$ cat src/rtl/io_bus_ctrl.sv
// io_bus_ctrl: Wishbone-classic slave driving a memory / IO chip-select and strobe bus.
// Define IO_TIMEOUT_EN to bound IORDY waits and answer a stuck IO cycle with wb_err_o.
module io_bus_ctrl #(
   parameter int unsigned MEM_WAIT = 2,
   parameter int unsigned IO_WAIT  = 4,
   parameter logic [7:0]  IO0_BASE = 8'h00,
   parameter logic [7:0]  IO1_BASE = 8'h01,
   parameter int unsigned TIMEOUT  = 64
) (
   input  logic        wb_clk_i,
   input  logic        wb_rst_n_i,
   input  logic        wb_cyc_i,
   input  logic        wb_stb_i,
   input  logic        wb_we_i,
   input  logic        wb_tga_i,
   input  logic [15:0] wb_adr_i,
   input  logic [15:0] wb_dat_i,
   output logic        wb_ack_o,
   output logic        wb_err_o,
   input  logic        IORDY,
   output logic [15:0] ADDR,
   output logic [15:0] DATW,
   output logic        MEMCS_N,
   output logic        IOCS0_N,
   output logic        IOCS1_N,
   output logic        RDN,
   output logic        WRN
);

   typedef enum logic [1:0] {IDLE, SETUP, STROBE, ACK} state_t;

   state_t     state;
   logic       we_q;
   logic       io_q;
   logic [3:0] wait_cnt;
   logic       io0_hit;
   logic       io1_hit;
   logic       release_bus;

   if (MEM_WAIT > 15 || IO_WAIT > 15 || TIMEOUT == 0) begin : g_param_check
      $error("io_bus_ctrl: wait states must be 0..15 and TIMEOUT nonzero");
   end

   // IO0 takes priority when both bases are programmed to the same page.
   assign io0_hit = (wb_adr_i[15:8] == IO0_BASE);
   assign io1_hit = (wb_adr_i[15:8] == IO1_BASE) && !io0_hit;

   assign release_bus = (state == ACK) ||
                        (((state == SETUP) || (state == STROBE)) && !wb_cyc_i);

`ifdef IO_TIMEOUT_EN
   localparam int unsigned TO_W = $clog2(TIMEOUT + 1);

   logic [TO_W-1:0] to_cnt;
   logic            timed_out;

   assign timed_out = (to_cnt == TO_W'(TIMEOUT));
`else
   assign wb_err_o = 1'b0;
`endif

   // Single registered FSM: every bus-facing output changes only on a clock edge.
   always_ff @(posedge wb_clk_i) begin
      if (!wb_rst_n_i) begin
         state    <= IDLE;
         ADDR     <= '0;
         DATW     <= '0;
         MEMCS_N  <= 1'b1;
         IOCS0_N  <= 1'b1;
         IOCS1_N  <= 1'b1;
         RDN      <= 1'b1;
         WRN      <= 1'b1;
         wb_ack_o <= 1'b0;
         we_q     <= 1'b0;
         io_q     <= 1'b0;
         wait_cnt <= '0;
`ifdef IO_TIMEOUT_EN
         wb_err_o <= 1'b0;
         to_cnt   <= '0;
`endif
      end else begin
         wb_ack_o <= 1'b0;
`ifdef IO_TIMEOUT_EN
         wb_err_o <= 1'b0;
`endif
         if (release_bus) begin
            state    <= IDLE;
            MEMCS_N  <= 1'b1;
            IOCS0_N  <= 1'b1;
            IOCS1_N  <= 1'b1;
            RDN      <= 1'b1;
            WRN      <= 1'b1;
            wait_cnt <= '0;
         end else begin
            case (state)
               IDLE: begin
                  if (wb_cyc_i && wb_stb_i) begin
                     ADDR    <= wb_adr_i;
                     DATW    <= wb_dat_i;
                     we_q    <= wb_we_i;
                     io_q    <= wb_tga_i;
                     MEMCS_N <= wb_tga_i;
                     IOCS0_N <= !(wb_tga_i && io0_hit);
                     IOCS1_N <= !(wb_tga_i && io1_hit);
                     state   <= SETUP;
                  end
               end
               SETUP: begin
                  wait_cnt <= io_q ? 4'(IO_WAIT) : 4'(MEM_WAIT);
                  RDN      <= we_q;
                  WRN      <= !we_q;
                  state    <= STROBE;
`ifdef IO_TIMEOUT_EN
                  to_cnt   <= '0;
`endif
               end
               STROBE: begin
`ifdef IO_TIMEOUT_EN
                  if (io_q && !timed_out) to_cnt <= to_cnt + 1'b1;
`endif
                  // Write data is held one cycle past WRN by releasing it on entry to ACK.
                  if (wait_cnt != 4'd0) begin
                     wait_cnt <= wait_cnt - 1'b1;
                  end else if (!io_q || IORDY) begin
                     state    <= ACK;
                     wb_ack_o <= 1'b1;
                     WRN      <= 1'b1;
                  end
`ifdef IO_TIMEOUT_EN
                  else if (timed_out) begin
                     state    <= ACK;
                     wb_err_o <= 1'b1;
                     WRN      <= 1'b1;
                  end
`endif
               end
               default: state <= IDLE;
            endcase
         end
      end
   end

endmodule

$ cat config.mk
export PLATFORM = ihp-sg13g2
export DESIGN_NAME = io_bus_ctrl
export DESIGN_NICKNAME = d
export VERILOG_FILES = /design/src/rtl/io_bus_ctrl.sv
export SDC_FILE = /design/constraint.sdc
export NUM_CORES = 1
export LEC_CHECK = 0
export BUFFER_PORTS_ARGS = -buffer_cell sg13g2_buf_4
export CORE_ASPECT_RATIO = 0.8
export CORE_MARGIN = 20
export CORE_UTILIZATION = 51
export DETAILED_ROUTE_END_ITERATION = 8
export PLACE_DENSITY = 0.9
export SLEW_MARGIN = 30
export SYNTH_ARGS = -nofsm -noshare
export SYNTH_HDL_FRONTEND = slang
export SYNTH_SLANG_ARGS = --single-unit
$ cat constraint.sdc
create_clock -name wb_clk_i -period 1.12 [get_ports wb_clk_i]
set_clock_uncertainty 0.1 [all_clocks]
set_input_delay 0.224 -clock wb_clk_i [delete_from_list [all_inputs] [get_ports wb_clk_i]]
set_output_delay 0.224 -clock wb_clk_i [all_outputs]
set_load 0.01 [all_outputs]
==> impl_summary.md, run 1 <==
Status
The flow ran to the end, but the final reports show violations. The final reports fail on setup timing.

Clocking
The CTS buffer count is 9. The root buffer cell chosen for the clock tree is buf_4. TritonCTS built the clock tree. The worst-skew pair later-pin latency is 230 ps. CTS built an H-tree with a depth of 3. Buffers inserted to repair hold after CTS numbered 0. The clock sink count is 46.

The clock-pin slew of the registers on the worst-case setup and hold paths is 40 ps. The number of buffers on the longest clock path is 2.

Job
The total of max-cap violations is 0.

Global routing
The first global-routing pass estimated 12.3 mm of wire. The total grt overflow is 0. The pin count of the biggest net entering global routing is 9.

The global router's overall resource usage is 7.06%. The number of antenna violations at the first check in global routing is 0. The number of global-route vias before repair is 1761.

Setup path
The biggest cell delay along the critical path is 200 ps. The critical path crosses 6 cells after its start point. The capturing element type of the critical path is a flop. The number of buffer and inverter instances along the worst setup path is 2. The signal on the critical path passes through nor2_2, and3_2, buf_8, buf_8, nand4_1, a21o_1. The dominant cell type by count on the critical path is buf_8. The worst register-to-register path has a depth of 6. The worst setup path is launched from a flop. On the critical path, the stage with the largest delay is an instance of dfrbpq_2. The maximum fanout encountered on the critical timing path is 8. The required time reported for the critical path endpoint is 1140 ps.

At the worst endpoint, the arrival time is 1150 ps. The worst setup path category is reg -> reg. The cell family contributing the most delay on the critical path is simple AND/OR/NAND/NOR gates.

Yosys
The synthesis warning total is 1. The number of unique standard cell types used by synthesis is 26. After synthesis the netlist holds a flip-flop and latch count of 46. The average cell area after synthesis is 20.3 um2.

The synthesized design spends more area on one cell type than any other, namely dfrbpq_1. The number of cells produced by synthesis is 192. After synthesis the cells add up to 3900 um2. Of the post-synthesis cell area, the part taken by muxes is 11.2%. By count the netlist is led by dfrbpq_1 (46), and2_1 (25), mux2_1 (24).

The synthesized-area fraction occupied by ao, oa, aoi and oai cells is 6.00%. The most used flip-flop cell after synthesis is dfrbpq_1. The share of the synthesized area in the top cell type is 57.8%. The register area share after synthesis is 57.8%. The area share of xor/xnor cells in the synthesized design is 0%. Ranked by total cell area, the synthesized netlist is headed by dfrbpq_1 (58%), mux2_1 (11%), and2_1 (5.8%). The combinational family with the most area after synthesis is simple AND/OR/NAND/NOR gates. The simple-gate share of the synthesized area is 18.4%. The dominant cell by count in the synthesized netlist is dfrbpq_1.

Placed design
Routability-driven placement finished with a final weighted congestion of 0.554. OpenSTA, run right after detailed placement, puts the worst setup slack at -25.6 ps. The quantity of I/O buffers inserted on ports is 76. The cell count after placement is 322. The half-perimeter wire length after detailed placement is 6.53 mm.

Min path
The depth of the worst hold-timing path is 3. The tightest min-delay check is of the in -> reg type.

Drt
The wire length the detailed router placed on Metal2 is 4.74 mm. In the routed design, unresolved DRC markers number 0. The mean number of vias per cell is 5.03.

The sum of Metal3 wire segment lengths after detailed routing is 3.29 mm. After detailed routing, the average wire length per cell comes to 24.3 um. The pre-antenna-repair detailed-routing pass consisted of 4 iterations. The final layout contains routed wiring with a total length of 8.13 mm. The number of vias in the routed layout is 1685.

The Metal4 wirelength from detailed routing is 105 um. The remaining number of nets flagged by the antenna check after routing is 0. The DRC marker count from the first detailed-route iteration is 94.

STA
The total count of max-transition violations in the final report is 0. At the pin with the least slew margin, the transition time is 255 ps. Derived from the worst setup path, the maximum achievable clock frequency is 886 MHz.

Setup repair after global routing could not meet its margin everywhere. The post-route worst setup slack is -8.67 ps. The count of final hold-check violations was 0. The final critical-path share of the clock period is 101%.

The smallest clock period supported by the final layout is computed as 1130 ps. Setup violations remaining at the end of the flow were counted as 1. The headroom to the max-slew limit is 89.8%. The max-fanout violation count was 0.

Die
From bottom edge to top edge, the die measures 118 um. The initialized floorplan defines 19 standard-cell rows. For this design the top-level I/O count stands at 78. The well tap count is 0. The initial cell density of the core is 55.7%.

The floorplan step defined a die boundary enclosing 16300 um2. The width of the die is 138 um. The core box area is 7000 um2.

Finish
The share of final-layout standard cells stronger than drive strength 1 is 29.6%. The number of non-filler instances in the completed layout is 335. The area growth from synthesis to layout is 42.9%. For this run, the post-layout net count is 374. The number of diodes is 0. The layout filler cell count is 286.

Pwr
The power density over cell area is 625 nW/um2. VDD sags by at most 4.62 mV. The total power draw is 3.49 mW. The leakage power summed over all cells is 135 nW.
[layer usage]
layer,share of wire (%),up-vias,global-route usage (%)
Metal1,-,922,-
Metal2,58,736,19.6
Metal5,0,-,0
Metal4,1.3,0,0
Metal3,40,27,9.93
[logic make-up (layout without fill, tap and decap cells)]
kind of cell    count (synthesis)  count (layout)
compound gates                 25              25
buf+inv                        17             115
flops                          46              46
mux                            24              24
other cells                     2              47
simple gates                   78              78
[sequential cells by signal, summed over array words and instances, names as in the netlist]
signal / flops
ADDR: 16
DATW: 16
IOCS0_N: 1
IOCS1_N: 1
MEMCS_N: 1
RDN: 1
WRN: 1
io_q: 1
state: 2
wait_cnt: 4
wb_ack_o: 1
we_q: 1
[repair_timing]
item,4_1_cts,5_1_grt
pin swaps,1,4
setup endpoints to repair,26,33
endpoints found under the hold margin,0,0
resized for setup,4,3
setup buffers,0,2
[where the power goes]
part / switching (mW) / internal (mW)
registers: 0.0363 / 2.31
clock network: 0.351 / 0.300
logic: 0.191 / 0.301
[final cells by class]
| class | count | area (um2) | share of cell area (%) |
|---|---|---|---|
| clock buffers | 9 | 131 | 2.34 |
| flip-flops and latches | 46 | 2260 | 40.4 |
| repair buffers | 98 | 1420 | 25.4 |
| inverters | 6 | 32.7 | 0.586 |
| clock inverters | 2 | 10.9 | 0.195 |
| tie cells | 47 | 341 | 6.12 |
| multi-input cells | 127 | 1390 | 24.9 |
[worst min-delay path, cell delays in order]
cell and delay [ps]:
buf_4 60, nand2_1 30, a21oi_1 50
[path summary, 6_finish.rpt]
path | to | slack (ps) | start
worst min register to register | wait_cnt[3] | 210 | wait_cnt[3]
worst min-delay path | DATW[4] | 50 | wb_dat_i[4]
worst max register to register | IOCS0_N | -9 | state[1]
worst max-delay path | IOCS0_N | -9 | state[1]
[layout by cell type, fill, tap and decap left out, types with 8 or more instances in the layout]
cell,instances
mux2_1,24
and2_1,25
buf_1,12
buf_4,85
dfrbpq_1,45
nand2_1,11
inv_1,8
tiehi,46
nand2b_1,13
a21oi_1,16
[through the flow]
stage               hold slack, ps  util, %  setup TNS [ps]  instance area, um2
detailed placement             194     76.5           -42.1                5350
global route                  45.0     79.7            -285                5580
global placement               195     76.5               0                5350
CTS                           43.6     78.9           -13.4                5520
floorplan                      173        -               0                4230
finish                        53.5     79.7           -8.67                5580
Power figures use the tool's default switching activity.
==> inputs of run 2 (changes only) <==
--- a/config.mk
+++ b/config.mk
@@ -6,9 +6,11 @@
 export NUM_CORES = 1
 export LEC_CHECK = 0
 export BUFFER_PORTS_ARGS = -buffer_cell sg13g2_buf_4
+export CELL_PAD_IN_SITES_DETAIL_PLACEMENT = 0
+export CELL_PAD_IN_SITES_GLOBAL_PLACEMENT = 2
 export CORE_ASPECT_RATIO = 0.8
 export CORE_MARGIN = 20
-export CORE_UTILIZATION = 51
+export CORE_UTILIZATION = 34
 export DETAILED_ROUTE_END_ITERATION = 8
 export PLACE_DENSITY = 0.9
 export SLEW_MARGIN = 30
==> run 2 against run 1 <==
The flow now finishes without violations. Sequential power hardly changed. Largest cell class unchanged. Worst setup slack better by 71 ps. Flip-flop and latch count did not move. Global-route usage is 2.1 points lower. Critical endpoint is now ADDR[6]. Via count fell by 6.6%.
==> impl_summary.md, run 2 (same netlist as run 1, synthesis figures left out) <==
Status
Outcome: finished clean (was finished with violations).

Clocking
The count of cells resized by post-cts repair is 0 (was 4). The clock-pin slew of the registers on the worst-case setup and hold paths is 40 ps (about the same). The buffer cell driving the clock tree root is buf_4 (unchanged). The CTS tree is built (unchanged).

The clock sink count is 46 (unchanged). The buffers inserted during post-CTS setup optimization came to 0 (unchanged). The hold buffer count at cts is 0 (unchanged).

The worst-skew pair later-pin latency came to 230 ps (about the same). The number of buffers on the longest clock path is 2 (unchanged). The number of H-tree branching levels was 3 (unchanged). The CTS buffer count was 9 (unchanged).

Finish
The number of nets at the end of the flow is 375 (was 374). The area occupied by multi-input gates is 1390 um2 (unchanged). Most used cells in the layout excluding fill and tap cells: buf_4 (87), tiehi (46), dfrbpq_1 (45) (was buf_4 (85), tiehi (46), dfrbpq_1 (45)). The number of non-filler instances in the completed layout is 336 (was 335). The most common cell after layout, fill and taps aside is buf_4 (unchanged). The area growth from synthesis to layout is 42.6% (was 42.9%). The number of diodes is 0 (unchanged). The layout filler cell count is 646 (was 286). The area taken by flip-flops and latches is 2260 um2 (unchanged). The share of final-layout standard cells stronger than drive strength 1 was 30.1% (was 29.6%). Leading registers by flop count: ADDR x16, DATW x16, wait_cnt x4 (unchanged).

Drt
The remaining number of nets flagged by the antenna check after routing was 0 (unchanged). The number of vias in the routed layout is 1574 (was 1685). The wire length the detailed router placed on Metal2 came to 4.22 mm (was 4.74 mm). The final routed wire length divided by cell count is 22.5 um (was 24.3 um). The DRC marker count from the first detailed-route iteration is 83 (was 94). The sum of routed wire length over all layers is 7.54 mm (was 8.13 mm). The Metal4 wirelength from detailed routing was 27 um (was 105 um). The remaining design rule violation count is 0 (unchanged). The number of detailed-routing iterations run before antenna repair came to 4 (unchanged). The mean number of vias per cell was 4.68 (was 5.03). The sum of Metal3 wire segment lengths after detailed routing is 3.30 mm (was 3.29 mm).

Pwr
The leakage power summed over all cells is 364 nW (was 135 nW). The total power draw is 3.47 mW (was 3.49 mW). The proportion of power drawn by combinational gates is 13.6% (was 14.1%). The worst-case vdd ir drop was 13.3 mV (was 4.62 mV). The part of the power in registers is 67.4% (was 67.2%). The internal power component is 2.90 mW (was 2.91 mW).

The power density over cell area was 624 nW/um2 (was 625 nW/um2). The clock network fraction of total power is 19.0% (was 18.7%). The net switching power of the design is 567 uW (was 578 uW). The switching part of the total power is 16.4% (was 16.6%).

Die
The full die area is 21700 um2 (was 16300 um2). The boundary pin count is 78 (unchanged). The well tap count is 0 (unchanged). The number of rows created at floorplan is 24 (was 19). The core box area is 10800 um2 (was 7000 um2). The width of the die is 160 um (was 138 um). The height of the die is 136 um (was 118 um).

The initial cell density of the core was 36.0% (was 55.7%).

STA
The number of endpoints failing setup at the final stage is 0 (was 1). The total count of max-transition violations in the final report is 0 (unchanged). The total negative setup slack is 0 ps (was -8.67 ps). The fmax came to 946 MHz (was 886 MHz). The headroom to the max-slew limit was 91.0% (was 89.8%).

The pin slew with the least headroom to its limit was 226 ps (was 255 ps). Setup repair after global routing missed its margin: false (was true). The final critical-path share of the clock period is 94.4% (was 101%). The max-fanout violation count was 0 (unchanged). The count of final hold-check violations is 0 (unchanged). The post-layout minimum cycle time is 1060 ps (was 1130 ps).

Global routing
The global-route wire length before repair was 11.7 mm (was 12.3 mm). The number of global-route vias before repair is 1815 (was 1761). The pin count of the biggest net entering global routing is 9 (unchanged).

The global router's overall resource usage is 4.92% (was 7.06%). The total grt overflow is 0 (unchanged). The number of antenna violations at the first check in global routing is 0 (unchanged).

Setup path
The capturing element type of the critical path was a flop (unchanged). The worst setup path category is reg -> reg (unchanged). The launching element type of the critical path is a flop (unchanged). The required time reported for the critical path endpoint is 1140 ps (about the same).

The data arrival time at the worst-slack endpoint is 1080 ps (was 1150 ps). The maximum fanout encountered on the critical timing path was 8 (unchanged).

Placed design
The cell count after placement is 325 (was 322). The final weighted congestion in routability-driven placement is 0.529 (was 0.554). The quantity of I/O buffers inserted on ports is 76 (unchanged). The half-perimeter wire length after detailed placement was 6.16 mm (was 6.53 mm).

Job
The total of max-cap violations is 0 (unchanged).

Min path
The class of the most critical hold timing path is in -> reg (unchanged).
==> run 2: through the flow <==
stage	instance area (um2)	setup slack, ps	util [%]	hold slack (ps)
4_1_cts	5550	20.2	51.2	51.2
3_5_place_dp	5410	14.6	49.9	195
2_1_floorplan	4230	105	-	173
3_3_place_gp	5410	18.1	49.9	197
5_1_grt	5560	2.00	51.3	44.5
6_report	5560	62.6	51.3	58.7
==> run 2: worst max-delay path: stages (launching register included) <==
cell and delay (ps):
dfrbpq_1 190, nor2_2 70, and3_2 160, buf_8 100, buf_8 90, mux2_1 150
and2_1 80
==> run 2: final timing paths <==
| kind | start | endpoint | slack (ps) | cells after the start |
|---|---|---|---|---|
| max | state[0] | ADDR[6] | 60 | 6 |
| min | wb_dat_i[2] | DATW[2] | 60 | 3 |
| max reg2reg | state[0] | ADDR[6] | 60 | 6 |
| min reg2reg | wait_cnt[3] | wait_cnt[3] | 210 | 2 |
==> run 2: cell type report <==
| class | count | share of cell area, % |
|---|---|---|
| clock buffers | 9 | 2.35 |
| repair buffers | 99 | 25.3 |
| flip-flops and latches | 46 | 40.6 |
| clock inverters | 2 | 0.196 |
| multi-input cells | 127 | 24.9 |
| tie cells | 47 | 6.13 |
| inverters | 6 | 0.587 |
==> run 2: routing by layer <==
metal / up-vias / GRT usage [%] / share of wire (%)
Metal5: - / 0 / 0
Metal3: 6 / 7.86 / 44
Metal2: 649 / 12.5 / 56
Metal1: 919 / - / -
Metal4: 0 / 0 / 0.36
==> run 2: power groups by stage <==
| stage | clock network [mW] | logic [mW] | registers (mW) |
|---|---|---|---|
| 6_report | 0.659 | 0.470 | 2.34 |
| 3_5_place_dp | 0 | 0.472 | 2.37 |
| 5_1_grt | 0.737 | 0.517 | 2.34 |
| 4_1_cts | 0.684 | 0.474 | 2.34 |
| 2_1_floorplan | 0 | 0.245 | 2.37 |
| 3_3_place_gp | 0 | 0.469 | 2.37 |
